===== src/rtl/alu_operand_stage.sv =====
// Operand-fetch stage ahead of the ALU: 32-entry register file, one write port, single-entry output slot.
// Ports: issue (in_valid/in_ready, rs1/rs2/rd, imm, alu_src, func), writeback (wb_*),
//   slot (out_valid/out_ready, A, B, imm, alu_src, func, rd_addr); `OPERAND_BYPASS_EN enables forwarding.
module alu_operand_stage #(
  parameter int XLEN = 32,
  parameter int NREG = 32
) (
  input  logic            clk,
  input  logic            rst_n,
  input  logic            in_valid,
  output logic            in_ready,
  input  logic [4:0]      rs1_addr,
  input  logic [4:0]      rs2_addr,
  input  logic [4:0]      rd_addr_in,
  input  logic [XLEN-1:0] imm_in,
  input  logic [1:0]      alu_src_in,
  input  logic [2:0]      func_in,
  input  logic            wb_en,
  input  logic [4:0]      wb_addr,
  input  logic [XLEN-1:0] wb_data,
  output logic            out_valid,
  input  logic            out_ready,
  output logic [XLEN-1:0] A,
  output logic [XLEN-1:0] B,
  output logic [XLEN-1:0] imm,
  output logic [1:0]      alu_src,
  output logic [2:0]      func,
  output logic [4:0]      rd_addr
);

  typedef enum logic {
    EMPTY,
    FULL
  } state_t;

  state_t state_q;
  state_t state_d;

  logic            fire;
  logic            wb_we;
  logic [XLEN-1:0] a_rd;
  logic [XLEN-1:0] b_rd;
  logic [XLEN-1:0] rf [NREG];

`ifdef OPERAND_BYPASS_EN
  logic [4:0] rs1_q;
  logic [4:0] rs2_q;
  logic       hold;
`endif

  assign out_valid = (state_q == FULL);
  assign in_ready  = !out_valid || out_ready;
  assign fire      = in_valid && in_ready;
  assign wb_we     = wb_en && (wb_addr != 5'd0);

  always_ff @(posedge clk) begin
    if (!rst_n) begin
      state_q <= EMPTY;
    end else begin
      state_q <= state_d;
    end
  end

  always_comb begin
    state_d = state_q;
    unique case (state_q)
      EMPTY: if (fire) state_d = FULL;
      FULL:  if (out_ready && !in_valid) state_d = EMPTY;
      default: state_d = EMPTY;
    endcase
  end

  // x0 reads as zero regardless of array contents.
  always_comb begin
    a_rd = '0;
    b_rd = '0;
    if (rs1_addr != 5'd0) a_rd = rf[rs1_addr];
    if (rs2_addr != 5'd0) b_rd = rf[rs2_addr];
`ifdef OPERAND_BYPASS_EN
    if (wb_we && (wb_addr == rs1_addr)) a_rd = wb_data;
    if (wb_we && (wb_addr == rs2_addr)) b_rd = wb_data;
`endif
  end

`ifdef OPERAND_BYPASS_EN
  assign hold = out_valid && !out_ready;
`endif

  always_ff @(posedge clk) begin
    if (!rst_n) begin
      for (int i = 0; i < NREG; i++) rf[i] <= '0;
      A       <= '0;
      B       <= '0;
      imm     <= '0;
      alu_src <= 2'b00;
      func    <= 3'b000;
      rd_addr <= 5'd0;
`ifdef OPERAND_BYPASS_EN
      rs1_q   <= 5'd0;
      rs2_q   <= 5'd0;
`endif
    end else begin
      if (wb_we) rf[wb_addr] <= wb_data;
      if (fire) begin
        A       <= a_rd;
        B       <= b_rd;
        imm     <= imm_in;
        alu_src <= alu_src_in;
        func    <= func_in;
        rd_addr <= rd_addr_in;
`ifdef OPERAND_BYPASS_EN
        rs1_q   <= rs1_addr;
        rs2_q   <= rs2_addr;
`endif
      end
`ifdef OPERAND_BYPASS_EN
      // A stalled slot tracks writebacks to its sources so it never goes stale.
      else if (hold && wb_we) begin
        if (wb_addr == rs1_q) A <= wb_data;
        if (wb_addr == rs2_q) B <= wb_data;
      end
`endif
    end
  end

endmodule

===== config.mk =====
export PLATFORM = ihp-sg13g2
export DESIGN_NAME = alu_operand_stage
export DESIGN_NICKNAME = d
export VERILOG_FILES = /design/src/rtl/alu_operand_stage.sv
export SDC_FILE = /design/constraint.sdc
export NUM_CORES = 2
export LEC_CHECK = 0
export BUFFER_PORTS_ARGS = -buffer_cell sg13g2_buf_4
export CAP_MARGIN = 20
export CORE_ASPECT_RATIO = 1.2
export CORE_MARGIN = 18
export CORE_UTILIZATION = 45
export CTS_BUF_LIST = sg13g2_buf_2
export DETAILED_ROUTE_END_ITERATION = 8
export SLEW_MARGIN = 20
export SYNTH_ARGS = -nofsm -noshare
export SYNTH_HDL_FRONTEND = slang
export SYNTH_SLANG_ARGS = --single-unit

===== constraint.sdc =====
create_clock -name clk -period 1.5 [get_ports clk]
set_input_delay 0.15 -clock clk [delete_from_list [all_inputs] [get_ports clk]]
set_output_delay 0.15 -clock clk [all_outputs]
set_load 0.1 [all_outputs]

Word-level counts from Yosys, hierarchy flattened
Memories as Yosys holds them, arrays and structs flattened.
Index checks and enable logic that the tools add are counted.
{ "totals": {"regBits": 107, "latchBits": 0, "mem_bits_rw": 1024, "mem_bits_ro": 0, "in_bits": 94, "out_inout_bits": 108, "word_cells": 31, "n_memories": 1} }
{ "classes": {"addsub": 0, "mul": 0, "div": 0, "n_lt_le_gt_ge": 0, "eq_ne": 0, "shifts": 0, "muxes": 12, "bitwise_logic": 1, "n_reduce_logical": 10} }
{ "mem_list": {"columns": ["name", "words", "width", "rd", "rd_ports_with_merged_regs", "wr", "line", "text"], "rows": [
  ["rf", 32, 32, 2, 0, 32, "43", "logic [XLEN-1:0] rf [NREG];"]
]} }
{ "op_table": {"columns": ["operator", "n"], "rows": [
  ["32-bit two-way mux", 3],
  ["32-bit OR reduction", 1],
  ["5-bit nonzero test", 3],
  ["1-bit two-way mux", 7],
  ["5-bit two-way mux", 1],
  ["1-bit logical AND", 3],
  ["1-bit zero test", 2],
  ["1-bit one-hot mux with 2 select lines", 1],
  ["1-bit logical OR", 1],
  ["1-bit inverter", 1]
]} }

Longest topological paths before layout
{ "logic_depth": {"depth_word": 7, "ltp_mapped": 10, "ltp_nobuf": 5} }

Least setup slack after synthesis
Ideal clock, no wire load.
{ "synth_path": {"kind": "flip-flop to flip-flop", "start": "reg state_q, in the netlist out_valid", "end": "reg A[10]", "setup_time_ps": 139, "t_arrival_ps": 1302, "required_ps": 1361, "slack_ps": 59, "stages_incl_launch_ff": 10, "path_buffers": 4, "synth_period_minus_slack_ps": 1441, "path_cell_list": "dfrbpq_1 > nand2b_1 > buf_4 > nand3_1 > buf_2 > buf_8 > nor2_1 > buf_4 > o21ai_1 > a221oi_1"} }
{ "synth_via": {"elab_chain_cells": 3} }
{ "synth_rtl": {"columns": ["item", "line", "text"], "rows": [
  ["start: declaration", "36", "state_t state_q;"],
  ["start signal: assignment", "60", "state_q <= state_d;"],
  ["1-bit zero test", "52", "assign in_ready = !out_valid || out_ready;"],
  ["1-bit logical OR", "52", null],
  ["net in_ready", "11", "output logic in_ready,"],
  ["1-bit logical AND", "53", "assign fire = in_valid && in_ready;"],
  ["end signal: assignment", "105", "A <= a_rd;"],
  ["end: declaration", "23", "output logic [XLEN-1:0] A,"]
]} }
The timed path passes the listed nets, and every way through them passes these cells.
A chain may end at the register's enable or synchronous reset.

==> impl_metrics.sql <==
INSERT INTO impl_metrics (metric_group, metric, value, unit) VALUES
('run_status', 'outcome', 'complete, but fails checks', ''),
('yosys', 'synth_compound_area_share', '10.8', '%'),
('pwr', 'ir_drop', '20300', 'uV'),
('clocking', 'worstSkewPairLatency', '0.88', 'ns'),
('yosys', 'netlist_instances', '6328', ''),
('yosys', 'synth_comb_area_leader', 'multiplexers', ''),
('sta', 'post-route-min-period', '1.67', 'ns'),
('grt', 'grtUsageTotal', '14.1', '%'),
('cells_and_area', 'syn2layout_area_growth', '24.4', '%'),
('cells_and_area', 'post_layout_nonfiller_instances', '9023', ''),
('cells_and_area', 'final-seq-area', '0.0540', 'mm2'),
('sta', 'final_setup_fails', '132', ''),
('sta', 'slew_headroom', '81.2', '%'),
('grt', 'gr-total-overflow', '0', ''),
('detailed_routing', 'first_drt_pass_iteration_count', '5', ''),
('cells_and_area', 'final_net_count', '8964', ''),
('setup_path', 'critical_path_cell_count', '11', ''),
('yosys', 'synthesis.area', '0.116', 'mm2'),
('cells_and_area', 'post-route-cell-area', '0.144', 'mm2'),
('setup_path', 'cp_max_fo', '6', ''),
('yosys', 'ys_dominant_reg_cell', 'sg13g2_dfrbpq_1', ''),
('detailed_routing', 'route.detailed.vias_per_inst', '6.43', ''),
('clocking', 'cts_htree_levels', '6', ''),
('yosys', 'syn-mean-instance-area', '18.3', 'um2'),
('setup_path', 'r2r-start', 'out_valid', ''),
('setup_path', 'most_common_cell_on_crit_path', 'sg13g2_dlygate4sd3_1', ''),
('floorplanning', 'core_area', '0.255', 'mm2'),
('detailed_routing', 'route.final.wire_length', '335000', 'um'),
('cells_and_area', 'drive_above_1_share', '14.9', '%'),
('sta', 'worst-slew-pin-transition', '0.472', 'ns'),
('detailed_routing', 'route.detailed.wl_per_inst', '37.2', 'um'),
('floorplanning', 'die_height', '592', 'um'),
('grt', 'grt_first_pass_wirelength', '468000', 'um'),
('yosys', 'synth-seq-area-share', '46.5', '%'),
('grt', 'grt_pass1_vias', '54800', ''),
('sta', 'hold_viol_final', '0', ''),
('setup_path', 'worstSetupStartpoint', 'wb_addr[0]', ''),
('setup_path', 'path_buf_inv', '6', ''),
('place', 'dpl.cell_count', '8157', ''),
('clocking', 'clk_pin_slew', '0.06', 'ns'),
('place', 'placement.io_buffers', '201', ''),
('sta', 'number_of_max_fanout_violations_in_the_final_report', '1', ''),
('yosys', 'synth-warning-count', '1', ''),
('setup_path', 'required', '2.24', 'ns'),
('cells_and_area', 'final.fill_count', '13400', ''),
('detailed_routing', 'drc_markers', '0', ''),
('setup_path', 'critical-path-top-delay-family', 'buffers and inverters', ''),
('sta', 'min_period_over_period', '111', '%'),
('run_status', 'violations', 'fanout limit, setup timing', ''),
('run', 'timing.max_cap.violations', '0', ''),
('sta', 'setup_ws', '-0.166', 'ns'),
('cells_and_area', 'antenna_cells_inserted', '0', ''),
('yosys', 'netlist_top_cells_area', 'sg13g2_dfrbpq_1 (46%), sg13g2_mux4_1 (14%), sg13g2_nand2_1 (13%)', ''),
('sta', 'worst_clock_skew', '0.0494', 'ns'),
('pwr', 'finalPower', '59.8', 'mW'),
('setup_path', 'critical-path-slowest-cell', 'sg13g2_dlygate4sd3_1', ''),
('setup_path', 'cp.arrival', '2.41', 'ns'),
('grt', 'grt_antenna_before_repair', '9', ''),
('floorplanning', 'tap_cells', '0', ''),
('setup_path', 'critical_path.startpoint_type', 'primary input', ''),
('yosys', 'synth_mux_area_share', '16.9', '%'),
('clocking', 'cts-root-to-sink-buffers', '4', ''),
('sta', 'unrepaired_setup_endpoints_after_global_routing', 'true', ''),
('yosys', 'synth_top_area_share', '46.5', '%'),
('setup_path', 'critical-path-max-stage-delay', '0.44', 'ns'),
('place', 'dpl-instance-area', '0.132', 'mm2'),
('sta', 'fmaxAchievable', '0.600', 'GHz'),
('clocking', 'total_number_of_clock_tree_sinks', '1099', ''),
('yosys', 'distinct_cell_type_count_after_synthesis', '33', ''),
('setup_path', 'timing.reg2reg.worst_path_depth', '10', ''),
('yosys', 'synthDominantAreaCellType', 'sg13g2_dfrbpq_1', '');
## sequential cells by signal, indices dropped and copies added (netlist names)
register / flops
out_valid: 1
A: 32
B: 32
rf: 992
rd_addr: 5
func: 3
alu_src: 2
imm: 32
## Yosys cell counts (29+ instances only)
cell type           n
sg13g2_a21oi_1     78
sg13g2_a221oi_1    37
sg13g2_a22oi_1     84
sg13g2_and4_1      29
sg13g2_buf_1      254
sg13g2_buf_2      114
sg13g2_buf_4      118
sg13g2_buf_8      233
sg13g2_dfrbpq_1  1099
sg13g2_inv_1       56
sg13g2_mux2_1     210
sg13g2_mux4_1     414
sg13g2_nand2_1   2053
sg13g2_nand3_1    153
sg13g2_nand4_1     40
sg13g2_nor2_1      42
sg13g2_nor2b_1     37
sg13g2_nor3_1      40
sg13g2_o21ai_1   1127
## how the worst min path moves through the flow
| stage | from | end | cells past startpoint |
|---|---|---|---|
| finish | rs2_addr[2] | B[16] | 6 |
| global route | wb_addr[4] | rf[9][11] | 7 |
| CTS | wb_data[15] | rf[16][15] | 5 |
| detailed placement | rf[5][11] | rf[5][11] | 2 |
| global placement | B[14] | B[14] | 2 |
| floorplan | alu_src_in[1] | alu_src[1] | 2 |
## cells by family (layout without fill, tap and decap cells)
family          after synthesis  after routing
flops                      1099           1099
mux                         624            624
simple gates               2486           2486
other cells                   1           1099
buf+inv                     785           2382
compound gates             1333           1333
## layout by cell type, fill, tap and decap left out, types with 216 or more instances in the layout
cell type	synthesis	final
sg13g2_o21ai_1	1127	1127
sg13g2_nand2_1	2053	2053
sg13g2_dlygate4sd3_1	0	312
sg13g2_mux4_1	414	414
sg13g2_buf_2	114	576
sg13g2_buf_4	118	216
sg13g2_dfrbpq_1	1099	996
sg13g2_buf_8	233	332
sg13g2_tiehi	1	1099
sg13g2_buf_1	254	663
## tightest hold or removal path: stages
cell and delay, ns:
sg13g2_dlygate4sd3_1 0.39, sg13g2_buf_4 0.12, sg13g2_buf_8 0.11, sg13g2_nand2_1 0.06
sg13g2_and4_1 0.15, sg13g2_o21ai_1 0.06
## through the flow
| stage | TNS (ns) | hold WS, ns | utilization (%) |
|---|---|---|---|
| 2_1_floorplan | 0 | 0.252 | - |
| 3_3_place_gp | -1.61 | 0.284 | 51.8 |
| 3_5_place_dp | -6.44 | 0.293 | 51.8 |
| 4_1_cts | -2.84 | 0.0150 | 55.8 |
| 5_1_grt | -12.25 | 0.00557 | 56.4 |
| 6_report | -7.30 | 0.175 | 56.4 |
## metal layers
metal	GRT usage [%]	routed length [um]	vias up	share of wire, %
Metal5	0.0330	670	-	0.20
Metal4	1.47	28900	54	8.6
Metal3	21.8	143000	3021	43
Metal2	34.2	163000	27600	49
Metal1	-	-	27400	-
## layout make-up
cell class	instances	area share, %
sequential	1099	37.5
multi-input combinational	4443	35.5
timing repair buffer	1830	18.4
tie	1099	5.54
clock buffer	353	2.22
clock inverter	143	0.569
inverter	56	0.212
## repair_timing
item	CTS	global route
hold endpoints to repair	1099	92
hold buffers	317	9
setup buffers	7	47
pin swaps	0	2
setup endpoints to repair	61	175
gates resized for setup	120	150
## power breakdown
| group | internal, mW | switching (mW) | total [mW] |
|---|---|---|---|
| Sequential | 39.8 | 0.236 | 40.0 |
| Combinational | 3.14 | 3.35 | 6.49 |
| Clock | 4.96 | 8.30 | 13.3 |
| Total | 47.9 | 11.9 | 59.8 |
(Power assumes the default switching activity.)
